**src/rtl/sketch_hot_reporter.sv**
```systemverilog
// Hot-address reporter: aligns request addresses with count-min sketch row counts,
// reduces them to a minimum, and queues a report when the minimum hits the threshold.
module sketch_hot_reporter #(
   parameter int unsigned NUM_HASH   = 4,
   parameter int unsigned ADDR_SIZE  = 22,
   parameter int unsigned CNT_SIZE   = 32,
   parameter int unsigned SKETCH_LAT = 3,
   parameter int unsigned FIFO_DEPTH = 8
) (
   input  logic                              clk,
   input  logic                              rst_n,
   input  logic                              query_rst_n,
   input  logic                              in_valid,
   input  logic [ADDR_SIZE-1:0]              in_addr,
   input  logic [NUM_HASH-1:0][CNT_SIZE-1:0] cnt_array,
   input  logic [CNT_SIZE-1:0]               threshold,
   output logic                              out_valid,
   input  logic                              out_ready,
   output logic [ADDR_SIZE-1:0]              out_addr,
   output logic [CNT_SIZE-1:0]               out_cnt,
   output logic [15:0]                       drop_cnt,
   output logic [$clog2(FIFO_DEPTH+1)-1:0]   fifo_level
);

   localparam int unsigned LOG   = $clog2(NUM_HASH);
   localparam int unsigned PW    = $clog2(FIFO_DEPTH);
   localparam int unsigned PTR_W = PW + 1;
   localparam int unsigned LVL_W = $clog2(FIFO_DEPTH + 1);

   logic                 qr_d1_d, qr_d1_q;
   logic                 clear_c;
   logic                 dl_v_d [SKETCH_LAT];
   logic                 dl_v_q [SKETCH_LAT];
   logic [ADDR_SIZE-1:0] dl_a_d [SKETCH_LAT];
   logic [ADDR_SIZE-1:0] dl_a_q [SKETCH_LAT];
   logic                 st_v_d [LOG];
   logic                 st_v_q [LOG];
   logic [ADDR_SIZE-1:0] st_a_d [LOG];
   logic [ADDR_SIZE-1:0] st_a_q [LOG];
   logic [CNT_SIZE-1:0]  node_c [2*NUM_HASH-2];
   logic [CNT_SIZE-1:0]  min_d  [NUM_HASH-1];
   logic [CNT_SIZE-1:0]  min_q  [NUM_HASH-1];
   logic                 hit_d, hit_q;
   logic [ADDR_SIZE-1:0] hit_addr_d, hit_addr_q;
   logic [CNT_SIZE-1:0]  hit_cnt_d, hit_cnt_q;
   logic [PTR_W-1:0]     wr_ptr_d, wr_ptr_q;
   logic [PTR_W-1:0]     rd_ptr_d, rd_ptr_q;
   logic [15:0]          drop_cnt_d, drop_cnt_q;
   logic [ADDR_SIZE-1:0] mem_addr_q [FIFO_DEPTH];
   logic [CNT_SIZE-1:0]  mem_cnt_q  [FIFO_DEPTH];
   logic                 empty_c, full_c, push_c, pop_c;

   // Min tree stored leaves-first: node_c[0..N-1] are the sketch rows, the rest are registers.
   // Node ordering is the reverse of a breadth-first heap, so each level is contiguous.
   for (genvar i = 0; i < NUM_HASH; i++) begin : g_leaf
      assign node_c[i] = cnt_array[i];
   end
   for (genvar k = 0; k < NUM_HASH-2; k++) begin : g_inner
      assign node_c[NUM_HASH+k] = min_q[k];
   end
   for (genvar k = 0; k < NUM_HASH-1; k++) begin : g_min
      localparam int unsigned R  = NUM_HASH - 2 - k;
      localparam int unsigned C0 = 2*NUM_HASH - 3 - 2*R;
      localparam int unsigned C1 = 2*NUM_HASH - 4 - 2*R;
      assign min_d[k] = (node_c[C0] < node_c[C1]) ? node_c[C0] : node_c[C1];
   end

   always_comb begin
      qr_d1_d = query_rst_n;
      clear_c = !rst_n || !qr_d1_q;

      dl_v_d[0] = in_valid;
      dl_a_d[0] = in_addr;
      for (int unsigned i = 1; i < SKETCH_LAT; i++) begin
         dl_v_d[i] = dl_v_q[i-1];
         dl_a_d[i] = dl_a_q[i-1];
      end

      st_v_d[0] = dl_v_q[SKETCH_LAT-1];
      st_a_d[0] = dl_a_q[SKETCH_LAT-1];
      for (int unsigned s = 1; s < LOG; s++) begin
         st_v_d[s] = st_v_q[s-1];
         st_a_d[s] = st_a_q[s-1];
      end

      // Counts step by one, so equality fires once per address per epoch.
      hit_d      = st_v_q[LOG-1] && (threshold != '0) && (min_q[NUM_HASH-2] == threshold);
      hit_addr_d = st_a_q[LOG-1];
      hit_cnt_d  = min_q[NUM_HASH-2];

      empty_c  = (wr_ptr_q == rd_ptr_q);
      full_c   = (wr_ptr_q[PW] != rd_ptr_q[PW]) && (wr_ptr_q[PW-1:0] == rd_ptr_q[PW-1:0]);
      pop_c    = !empty_c && out_ready;
      push_c   = hit_q && (!full_c || pop_c);
      wr_ptr_d = wr_ptr_q + PTR_W'(push_c);
      rd_ptr_d = rd_ptr_q + PTR_W'(pop_c);

      drop_cnt_d = drop_cnt_q;
      if (hit_q && !push_c && (drop_cnt_q != 16'hFFFF)) begin
         drop_cnt_d = drop_cnt_q + 16'd1;
      end

      out_valid  = !empty_c;
      out_addr   = out_valid ? mem_addr_q[rd_ptr_q[PW-1:0]] : '0;
      out_cnt    = out_valid ? mem_cnt_q[rd_ptr_q[PW-1:0]]  : '0;
      drop_cnt   = drop_cnt_q;
      fifo_level = LVL_W'(wr_ptr_q - rd_ptr_q);
   end

   always_ff @(posedge clk) begin
      if (!rst_n) begin
         qr_d1_q <= 1'b1;
      end else begin
         qr_d1_q <= qr_d1_d;
      end
   end

   // Pipeline and queue control; an epoch clear wipes everything in flight.
   always_ff @(posedge clk) begin
      if (clear_c) begin
         for (int unsigned i = 0; i < SKETCH_LAT; i++) begin
            dl_v_q[i] <= 1'b0;
            dl_a_q[i] <= '0;
         end
         for (int unsigned s = 0; s < LOG; s++) begin
            st_v_q[s] <= 1'b0;
            st_a_q[s] <= '0;
         end
         for (int unsigned k = 0; k < NUM_HASH-1; k++) begin
            min_q[k] <= '0;
         end
         hit_q      <= 1'b0;
         hit_addr_q <= '0;
         hit_cnt_q  <= '0;
         wr_ptr_q   <= '0;
         rd_ptr_q   <= '0;
         drop_cnt_q <= '0;
      end else begin
         dl_v_q     <= dl_v_d;
         dl_a_q     <= dl_a_d;
         st_v_q     <= st_v_d;
         st_a_q     <= st_a_d;
         min_q      <= min_d;
         hit_q      <= hit_d;
         hit_addr_q <= hit_addr_d;
         hit_cnt_q  <= hit_cnt_d;
         wr_ptr_q   <= wr_ptr_d;
         rd_ptr_q   <= rd_ptr_d;
         drop_cnt_q <= drop_cnt_d;
      end
   end

   always_ff @(posedge clk) begin
      if (push_c) begin
         mem_addr_q[wr_ptr_q[PW-1:0]] <= hit_addr_q;
         mem_cnt_q[wr_ptr_q[PW-1:0]]  <= hit_cnt_q;
      end
   end

endmodule

```
**config.mk**
```make
export PLATFORM = asap7
export DESIGN_NAME = sketch_hot_reporter
export DESIGN_NICKNAME = d
export VERILOG_FILES = /design/src/rtl/sketch_hot_reporter.sv
export SDC_FILE = /design/constraint.sdc
export NUM_CORES = 1
export LEC_CHECK = 0
export BUFFER_PORTS_ARGS = -buffer_cell BUFx2_ASAP7_75t_R
export CAP_MARGIN = 15
export CORE_UTILIZATION = 60
export CORNER = BC
export DETAILED_ROUTE_END_ITERATION = 12
export PLACE_DENSITY = 0.79
export SETUP_SLACK_MARGIN = 2.0
export SLEW_MARGIN = 20
export SYNTH_ARGS = -nofsm -noshare
export SYNTH_HDL_FRONTEND = slang
export SYNTH_SLANG_ARGS = --single-unit
```
**constraint.sdc**
```tcl
# times in ps, capacitances in fF
create_clock -name clk -period 270 [get_ports clk]
set_input_delay 40.5 -clock clk [delete_from_list [all_inputs] [get_ports clk]]
set_output_delay 40.5 -clock clk [all_outputs]
set_load 1 [all_outputs]
```
# Word-level counts from Yosys, hierarchy flattened
# Memories as Yosys holds them, arrays and structs flattened. A register that Yosys moved wholly into a read port is not among the register bits.
# Cells that the tools add are included.
[totals]
rom_bits = 0
input_bits = 187
output_inout_bits = 75
ramBits = 432
latch_bits = 0
memories = 2
reg_bits = 291
wordCells = 58
[classes]
reduce_logical = 15
n_lt_le_gt_ge = 3
shift = 0
n_mul = 0
bitwise_logic = 0
n_mux = 9
n_eq_ne = 5
n_addsub = 4
n_div = 0
[memory_table]
columns = ["name", "depth", "width", "read_ports", "rd_ports_with_merged_regs", "wr", "line_no", "text"]
rows = [
  ["mem_cnt_q", 8, 32, 1, 1, 1, "50", "logic [CNT_SIZE-1:0] mem_cnt_q [FIFO_DEPTH];"],
  ["mem_addr_q", 8, 22, 1, 1, 1, "49", "logic [ADDR_SIZE-1:0] mem_addr_q [FIFO_DEPTH];"],
]
[ops]
columns = ["op", "count"]
rows = [
  ["2-to-1 mux 32 bit", 4],
  ["less-than comparator 32 bit", 3],
  ["equality test 32 bit", 1],
  ["nonzero test 32 bit", 1],
  ["2-to-1 mux 22 bit", 1],
  ["adder 16 x 1 -> 16 bit, second input constant", 1],
  ["!= test 16 bit, second input constant", 1],
  ["adder 4 x 1 -> 4 bit", 2],
  ["logical AND 1 bit", 7],
  ["2-to-1 mux 3 bit", 2],
  ["logical NOT 1 bit", 5],
  ["equality test 4 bit", 1],
  ["subtractor 4 bit", 1],
  ["equality test 3 bit", 1],
  ["logical OR 1 bit", 2],
  ["2-to-1 mux 1 bit", 2],
  ["!= test 1 bit", 1],
]

# Depth between registers and ports, before layout
# Gate-level depths: netlist of the first run.
[depth]
depth_word = 8
depth_mapped = 10
mapped_depth_nobuf = 7

# Worst setup path after synthesis of the first run
# Ideal clock, no wire load.
[synth_path]
kind = "flip-flop to flip-flop"
start = "register drop_cnt_q[1], in the netlist drop_cnt[1]"
end = "register drop_cnt_q[10], in the netlist drop_cnt[10]"
period_less_slack_ps = 253.9
t_arrival_ps = 238.7
setup_ps = 15.2
setup_slack_ps = 16.1
t_required_ps = 254.8
path_stages_with_launch = 9
path_cell_list = "DFFHQNx1 OR4x1 OR4x1 OR4x2 OAI21x1 BUFx6f OR3x2 OR2x2 AND3x2"
[synth_between]
elab_chain_cells = 2
elab_cells_between_ends = 3
classes_between = "add/sub: 1; eq/ne: 1; reduce/logical: 1"
[synth_lines]
columns = ["item", "line_no", "text"]
rows = [
  ["from (decl)", "48", "logic [15:0] drop_cnt_d, drop_cnt_q;"],
  ["from (signal assigned)", "149", "drop_cnt_q <= drop_cnt_d;"],
  ["branches (longest 2 deep; another with adder 16 x 1 -> 16 bit)", "n/a", ""],
]
# Several ways; the timed one is not identified.
# A chain may end at the register's enable or synchronous reset.

# Worst setup path in the final report of the first run
[layout_path]
start = "register rd_ptr_q[1]"
end = "output out_cnt[11]"
[layout_between]
elab_chain_cells = 2
[layout_lines]
columns = ["item", "line_no", "text"]
rows = [
  ["from (decl)", "47", "logic [PTR_W-1:0] rd_ptr_d, rd_ptr_q;"],
  ["from (signal assigned)", "148", "rd_ptr_q <= rd_ptr_d;"],
  ["equality test 4 bit", "91", "empty_c = (wr_ptr_q == rd_ptr_q);"],
  ["2-to-1 mux 32 bit", "105", "out_cnt = out_valid ? mem_cnt_q[rd_ptr_q[PW-1:0]] : '0;"],
  ["to (decl)", "20", "output logic [CNT_SIZE-1:0] out_cnt,"],
]
# No other way between the ends.

==> results of run 1 <==
-- stage by stage --
stage / TNS [ps] / setup WS, ps / utilization / area [sq um]
final: -7178 / -67.94 / 0.6944 / 570.9
after global routing: -8980 / -67.73 / 0.6944 / 570.9
after CTS: -2796 / -50.81 / 0.6759 / 555.7
after detailed placement: 0 / 2.867 / 0.6244 / 513.4
after global placement: 0 / 5.021 / 0.6244 / 513.4
after floorplan: 0 / 16.11 / - / 496.5
-- final cells by class --
type	count	area (sq um)	area share
clock buffer	55	14.54	0.02546
clock inverter	12	1.925	0.003371
inverter	355	15.66	0.02743
multi-input combinational	2347	247.8	0.4340
sequential	723	210.9	0.3694
tap	266	7.757	0.01359
timing repair buffer	726	72.36	0.1267
-- worst reg2reg max path, stage by stage, from the launching register on --
cell	delay, ps
DFFHQNx3_ASAP7_75t_R	58
BUFx6f_ASAP7_75t_R	21
XNOR2x2_ASAP7_75t_R	22
BUFx3_ASAP7_75t_R	14
AND5x2_ASAP7_75t_R	31
NOR2x1_ASAP7_75t_R	15
AND2x2_ASAP7_75t_R	20
AND3x4_ASAP7_75t_R	29
BUFx12f_ASAP7_75t_R	24
BUFx12f_ASAP7_75t_R	16
NAND2x1_ASAP7_75t_R	15
OA21x2_ASAP7_75t_R	18
-- power by group --
part / leakage [nW] / switching, mW / total, mW / internal (mW)
logic: 314 / 0.349 / 0.753 / 0.404
clock network: 15.4 / 1.46 / 3.00 / 1.55
registers: 106 / 0.0905 / 4.21 / 4.12
-- sequential cells by signal, indices dropped and copies added (netlist names), 2 cells and up --
signal      count
dl_a_d         44
dl_a_q         22
dl_v_d          2
drop_cnt       16
hit_addr_d     22
hit_addr_q     22
hit_cnt_d      32
hit_cnt_q      32
mem_addr_q    176
mem_cnt_q     256
min_q          64
rd_ptr_q        4
st_a_d         22
wr_ptr_q        4
-- cells in the mapped netlist (all sizes together) (81+ instances only) --
master	n	share of area
OA211	247	0.058
OA21	124	0.025
AOI21	326	0.077
INV	355	0.031
AO21	81	0.014
NOR2	158	0.028
BUF	344	0.053
OR3	126	0.022
AND3	304	0.054
AND2	239	0.042
DFFHQN	723	0.42
NAND2	372	0.066
-- routing by layer --
metal / up-vias / share of wire / track usage
M7: - / 0.00070 / 0
M6: 2 / 0 / 0
M5: 2 / 0.028 / 0.02436
M4: 230 / 0.12 / 0.03056
M3: 2454 / 0.51 / 0.2874
M2: 18830 / 0.34 / 0.3080
M1: 13460 / - / -
-- cell families after synthesis --
group | count (synthesis) | synth area share
flops | 723 | 0.4246
xor+xnor | 90 | 0.02916
compound gates | 909 | 0.2152
buf+inv | 699 | 0.08428
fa+ha+maj | 21 | 0.005844
simple gates | 1327 | 0.2409
-- worst max-delay path by stage --
| stage | end | slack [ps] |
|---|---|---|
| finish | out_cnt[11] | -68 |
| global route | out_cnt[11] | -68 |
| CTS | out_cnt[23] | -51 |
| detailed placement | hit_cnt_d[27] | 3 |
| global placement | hit_cnt_d[28] | 5 |
| floorplan | drop_cnt[10] | 16 |
-- repair_timing --
| action | in CTS | in global routing |
|---|---|---|
| gates cloned | 16 | 39 |
| endpoints found under the hold margin | 90 | 6 |
| hold buffers | 224 | 6 |
| gates resized for setup | 139 | 172 |
| pin swaps | 19 | 39 |
| setup endpoints to repair | 63 | 511 |
| setup buffers | 12 | 33 |
==> results summary, run 1 <==
The slew at the pin closest to its max-slew limit came out at 137.7 ps. Traced cell by cell, the critical path runs through BUFx12f > BUFx12f > OA211x2 > OR3x1 > AND3x4 > BUFx6f. The critical path in this run is classified as reg2out. The commonest non-fill, non-tap cell in the layout is DFFHQNx1_ASAP7_75t_R. The number of distinct library cells after synthesis came out at 48. The kind of start point of the critical path is a flop.

The routed length on M3 is 5748 microns. The worst hold path terminates at min_q[63]. The initial utilization of the core area, before any placement, comes to 0.6039. The detailed-placement wirelength estimate is 7012 microns. The first-iteration detailed-routing DRC count is 854. The top flip-flop cell by instance count after synthesis is DFFHQNx1_ASAP7_75t_R. Static timing analysis puts the maximum clock frequency at just under 3000 MHz. The final count of negative-setup-slack endpoints came out at between 400 and 500. The total count of hold-check failures in the final report is 0. The hold path depth is 4. The area added between synthesis and finish came out at 14.99%.

The iteration count of the initial detailed-routing pass came out at 4. The synthesized design contains around 720 register bits. Clock skew on the completed layout was measured at about 12 ps. The number of cells on the critical path is 6. The delay of the slowest cell on the worst path came out at 51 ps.

The number of nets in the synthesized netlist came out at between 3000 and 4000. The number of standard cells after synthesis is approximately 3800. On the critical path the largest part of the delay comes from flip-flops. approximately 260 I/O pins were placed. The post-detailed-routing wire length came out at ~11000 microns.

After floorplanning, the core was sized to cover 822.2 sq um. The via count of the first global-routing pass is 30680. The endpoint identified for the worst register-to-register timing path is mem_cnt_q[5][21]. The max-cap check violation count came out at 0.

The amount of wire on M4 after detailed routing came out at about 1400 microns. The final weighted congestion in routability-driven placement is approximately 0.60. The total overflow left after global routing is 0. The worst setup path is captured at an output port. The launch point of the critical path is rd_ptr_q[1]. The total number of placement rows is 106. The CTS tree is done.

The average wire per cell in the routed design came out at ~2.5 microns. In the final layout, the share of cells above drive strength 1 is 0.3893. The clock transition at the registers of the reported paths is 15 ps. The endpoint arrival time on the critical path came out at approximately 300 ps. The worst hold path belongs to the class in2reg. The worst-case headroom to the max-slew limit is 0.5697. Among the stages of the critical path, the cell type that occurs most often is BUFx12f_ASAP7_75t_R. The number of nets at the end of the flow is around 4400.

The maximum number of buffers from clock root to sink came out at 3. The detailed-route DRC error count came out at 0. Setup repair after global routing could not meet its margin everywhere. After detailed placement, the design holds a cell count of between 4000 and 5000. The number of warnings issued by yosys is 1.

Summed over all cells, the static leakage comes to 435.7 nW. The worst hold path begins at cnt_array[127]. Leaving out fill and tap cells, the most frequent cells in the layout are DFFHQNx1_ASAP7_75t_R (719), BUFx2_ASAP7_75t_R (466), INVx1_ASAP7_75t_R (350), NAND2x1_ASAP7_75t_R (341), AOI21x1_ASAP7_75t_R (326). The first-pass GRT wire length came out at 16300 microns. The slowest cell on the critical path is DFFHQNx2_ASAP7_75t_R. The cell sitting at the root of the clock tree is a BUFx8_ASAP7_75t_R. The clock drives about 720 sinks. Hold is met by roughly 4.6 ps. The number of nets with antenna violations after detailed routing is 0. Averaged over all synthesized cells, the footprint is 0.1317 sq um. In this run, CTS created clock tree buffers numbering 37. In the finished design, the share of the clock period the worst path needs comes to 1.252. The worst-case IR drop observed on VDD is 0.007019 V. After synthesis the cells add up to approximately 500 sq um. The detailed router put a total of around 3900 microns of wire on M2. The largest net degree at the start of global routing came out at between 60 and 70. The final reports fail on setup timing.

The die area is around 950 sq um. The number of levels the H-tree was split into is 2. The number of inserted diodes is 0. The power density over the cells is around 14000 nW/um^2. The total power is ~8 mW.

The max-slew violation count was 0. The clock reaches the later pin of the worst-skew pair after 78 ps. The non-filler instance count after layout is 4484.

Across all register-to-register paths, the minimum setup slack is -24 ps. The reg-to-reg critical path startpoint is rd_ptr_q[0]. The final-layout fill cell count is approximately 3800. The run finished, with violations left.

The critical path required time is ~230 ps. The proportion of synthesized flip-flops having asynchronous set or reset came out at 0. The minimum period implied by the final worst setup slack came out at around 340 ps. The vertical extent of the die came out at around 31 microns. The overall fraction of global-route tracks in use came out at 0.1342. The via count normalized by instance count came out at approximately 7.8. The number of cells on the worst reg-to-reg path is 11. In this run the worst path has a maximum fanout of 59. The overall die width is approximately 31 microns. The port buffer count is about 260.

The total number of vias is ~35000. The sequential element share of the synthesized area is 0.4246. The worst setup margin is -67.94 ps. The total buffers and inverters traversed by the critical path came out at 3.
Note: power is estimated with default switching activity, not from simulation.
==> run 2, diff against run 1 <==
ABC_AREA = 1   (was not set)
==> results summary, run 2 <==
The area of the mapped netlist came out at 509.0 sq um (+2.5%). The post-synthesis register bit count is 723 (unchanged). The number of flip-flops in the largest register came out at 256 (unchanged). The overall die width was 31.13 microns (+1.2%). The total number of vias came to 34820 (-0.48%). The destination of the worst register-to-register timing path is mem_cnt_q[1][12]. The number of standard cells after synthesis came out at 3929 (+4.2%). The port buffer count came out at 261 (unchanged). The total count of hold-check failures in the final report came out at 0 (unchanged). The internal power contribution is 6.108 mW (+0.57%).

The number of cells after detailed placement came out at 4312 (+5.5%). The number of levels the H-tree was split into came out at 2 (unchanged). The number of distinct library cells after synthesis is 34 (-29%). The proportion of synthesized flip-flops having asynchronous set or reset is 0 (unchanged). The tightest hold margin came out at 5.373 ps (+0.7645 ps). The clock transition at the registers of the reported paths came out at 16 ps (about the same). The final global-route overflow total came out at 0 (unchanged).

The iteration count of the initial detailed-routing pass is 4 (unchanged). The first-iteration detailed-routing DRC count is 610 (-29%). The number of inserted diodes came to 0 (unchanged). The max-cap check violation count came out at 0 (unchanged). Sorting the synthesized cells by area gives the leading types as DFFHQNx1_ASAP7_75t_R (41%), NAND2x1_ASAP7_75t_R (9.6%), OAI21x1_ASAP7_75t_R (8.4%). The number of cells on the worst reg-to-reg path came out at 12 (+1). The tree is rooted in a BUFx8_ASAP7_75t_R.

The starting density of the core is 0.6065 (+0.002624). The maximum number of buffers from clock root to sink came out at 3 (unchanged). The total number of placement rows came out at 107 (+0.94%). The most common cell in the synthesized netlist is DFFHQNx1_ASAP7_75t_R. The part of the power in combinational logic came out at 0.122 (+0.028). The number of nets at the end of the flow came out at 4656 (+6.3%). The sequential element share of the synthesized area came to 0.4142 (-0.01046). The worst setup margin came to -56.36 ps (+11.59 ps). The worst-skew pair later-pin latency was 76 ps (-2 ps). The leakage dissipation came to 419.3 nW (-3.8%).

The number of nets with antenna violations after detailed routing came out at 0 (unchanged). The net switching component of the power is 2.076 mW (+9.5%). The vertical extent of the die is 31.13 microns (+1.2%). The number of nets in the synthesized netlist came out at 4118 (+4.0%). The final-layout fill cell count is 3954 (+4.8%). The fraction of synthesized cell area taken by the top area cell type is 0.4142 (-0.01046). The overall fraction of global-route tracks in use came out at 0.1266 (-0.007537). The worst setup path is of the reg2out kind. The kind of start point of the critical path is a flop. The endpoint arrival time on the critical path came out at 286 ps (-12 ps). The final reports fail on setup timing. The worst-case clock skew came out at 9.513 ps (-2.301 ps). The final weighted congestion in routability-driven placement came to 0.6265 (+4.8%). The delay of the slowest cell on the worst path came out at 47 ps (-3 ps). The post-detailed-routing wire length came out at 10580 microns (-6.9%).

The CTS tree is done. The first-pass GRT wire length is 16230 microns (-0.42%). STA classifies the critical path endpoint as an output port. The final count of negative-setup-slack endpoints came to 481 (-1.2%). The via count normalized by instance count came to 7.309 (-6.3%).

The non-filler instance count after layout is 4764 (+6.2%). The slew at the pin closest to its max-slew limit is 117.2 ps (-20.53 ps). The minimum period implied by the final worst setup slack was 326.4 ps (-11.59 ps). The startpoint identified for the worst register-to-register timing path is rd_ptr_q[0]. The flow ran to the end, but the final reports show violations. The die area came out at 968.9 sq um (+2.4%).

The fraction of power spent switching nets is 0.2536 (+0.01582). The number of warnings issued by yosys is 1 (unchanged). Setup repair after global routing could not meet its margin everywhere. In this run the most critical hold path is launched from cnt_array[103]. The fraction of layout cells with a size suffix above 1 came to 0.2811 (-0.1081). The peak supply drop came to 0.006810 V (-3.0%). The min-delay analysis places its worst path in the category in2reg. The register-to-register setup slack came out at -34 ps (-11 ps). The final worst-path cycle share came out at 1.209 (-0.04292).

The critical path required time is 230 ps (about the same). The power density over the cells is 13930 nW/um^2 (-0.18%). The largest net degree at the start of global routing came out at 60 (-10%). The detailed-route DRC error count is 0 (unchanged). The area of the core region came out at 839.3 sq um (+2.1%).

The max-slew violation count is 0 (unchanged). The maximum fanout along the worst path is 50 (-15%). The number of I/O pins is 262 (unchanged).

The synthesized area per cell is 0.1296 sq um (-1.6%). The area added between synthesis and finish came out at 15.40%. The worst-case headroom to the max-slew limit came out at 0.6339 (+0.06416). The via count of the first global-routing pass is 32210 (+5.0%). Traced cell by cell, the critical path runs through BUFx6f > BUFx6f > AO21x1 > AO21x1 > AO32x1 > NOR2x1 > BUFx3. In the layout the commonest cells are DFFHQNx1_ASAP7_75t_R (721), BUFx2_ASAP7_75t_R (550), NAND2x1_ASAP7_75t_R (540), AO21x1_ASAP7_75t_R (444), INVx1_ASAP7_75t_R (386).

The top flip-flop cell by instance count after synthesis is DFFHQNx1_ASAP7_75t_R. The sequential share of power came to 0.510 (-0.019). The part of the power in the clock network came out at 0.368 (-0.009). For hold timing, the worst endpoint is min_q[39]. The commonest cells after synthesis are DFFHQNx1_ASAP7_75t_R (723), NAND2x1_ASAP7_75t_R (561), AO21x1_ASAP7_75t_R (444), INVx1_ASAP7_75t_R (389), OAI21x1_ASAP7_75t_R (366). Among all stages on the critical path, the largest delay is contributed by DFFHQNx2_ASAP7_75t_R. The top achievable clock speed is 3064 MHz (+3.6%). The detailed-placement wirelength estimate came out at 6826 microns (-2.7%). The total clock sinks is 723 (unchanged). The hold path depth is 4 (unchanged). The average wire per cell in the routed design came to 2.220 microns (-12%). The commonest non-fill, non-tap cell in the layout is DFFHQNx1_ASAP7_75t_R. The number of clock buffers inserted by TritonCTS is 37 (unchanged). The cell taking the most area after synthesis is DFFHQNx1_ASAP7_75t_R.
## run 2: cell types whose count changed after synthesis, moves of 169 or more
cell / before / now
NOR2x1_ASAP7_75t_R: 158 / 355
NAND2x1_ASAP7_75t_R: 372 / 561
AND3x1_ASAP7_75t_R: 303 / 70
OA211x2_ASAP7_75t_R: 247 / 0
AND2x2_ASAP7_75t_R: 239 / 44
AO21x1_ASAP7_75t_R: 81 / 444
AOI21x1_ASAP7_75t_R: 326 / 157
OAI21x1_ASAP7_75t_R: 42 / 366
## run 2: kinds of logic after synthesis
| logic type | count (synthesis) | synth area share |
|---|---|---|
| XOR/XNOR | 99 | 0.03122 |
| flip-flops | 723 | 0.4142 |
| buffers and inverters | 650 | 0.07261 |
| AO/OA/AOI/OAI | 1276 | 0.2615 |
| AND/OR/NAND/NOR | 1172 | 0.2179 |
| adder cells (fa/ha/maj) | 9 | 0.002606 |
## run 2: stage by stage
step	worst slack (ps)	utilization	TNS [ps]	total power, mW	area, sq um
floorplan	17.87	-	0	5.028	509.0
global placement	-0.4781	0.6332	-0.4781	5.195	531.5
detailed placement	3.121	0.6332	0	5.200	531.5
CTS	-44.28	0.6906	-4735	8.195	579.6
global route	-63.84	0.6999	-12520	8.340	587.4
finish	-56.36	0.6999	-8982	8.185	587.4
## run 2: final cells by class
cell class / instances / area [sq um] / share of cell area
multi-input cells: 2556 / 262.8 / 0.4474
flip-flops and latches: 723 / 210.9 / 0.3590
repair buffers: 758 / 71.82 / 0.1223
inverters: 390 / 17.34 / 0.02951
clock buffers: 54 / 14.49 / 0.02467
well taps: 268 / 7.815 / 0.01330
clock inverters: 14 / 2.158 / 0.003673
repair inverters: 1 / 0.1166 / 0.0001986
## run 2: per-layer routing
layer	wire (microns)	track usage	vias up
M5	247	0.02095	2
M2	3878	0.2920	18770
M6	0	0	2
M3	5356	0.2719	1944
M4	1090	0.02747	233
M1	-	-	13870
M7	3	0.0004027	-
## run 2: how the worst max path moves through the flow
stage | start | endpoint | slack [ps] | cells after the start
4_1_cts | rd_ptr_q[0] | out_cnt[1] | -44 | 7
3_5_place_dp | rd_ptr_q[0] | fifo_level[2] | 3 | 7
3_3_place_gp | rd_ptr_q[0] | fifo_level[2] | -0.5 | 7
2_1_floorplan | wr_ptr_q[1] | mem_addr_q[4][10] | 18 | 9
5_1_grt | rd_ptr_q[1] | out_cnt[22] | -64 | 7
6_report | rd_ptr_q[1] | out_cnt[11] | -56 | 7
## run 2: power groups by stage
stage	logic (mW)	clock network, mW	registers, mW
6_report	1.00	3.01	4.17
5_1_grt	1.05	3.12	4.17
4_1_cts	0.995	3.02	4.18
3_5_place_dp	0.883	0	4.32
3_3_place_gp	0.878	0	4.32
2_1_floorplan	0.723	0	4.30
## run 2: what timing repair did
action | 4_1_cts | 5_1_grt
resized for setup | 107 | 88
gates cloned | 15 | 16
hold endpoints to repair | 89 | 0
setup buffers | 11 | 14
endpoints found under the setup margin | 58 | 498
pin swaps | 6 | 15
hold buffers | 328 | 0
## run 2: critical path: cells and delay by family, from the launching register on
| family | cells | cell delay (ps) |
|---|---|---|
| flops | 1 | 47 |
| compound gates | 3 | 73 |
| buf+inv | 3 | 49 |
| simple gates | 1 | 8 |
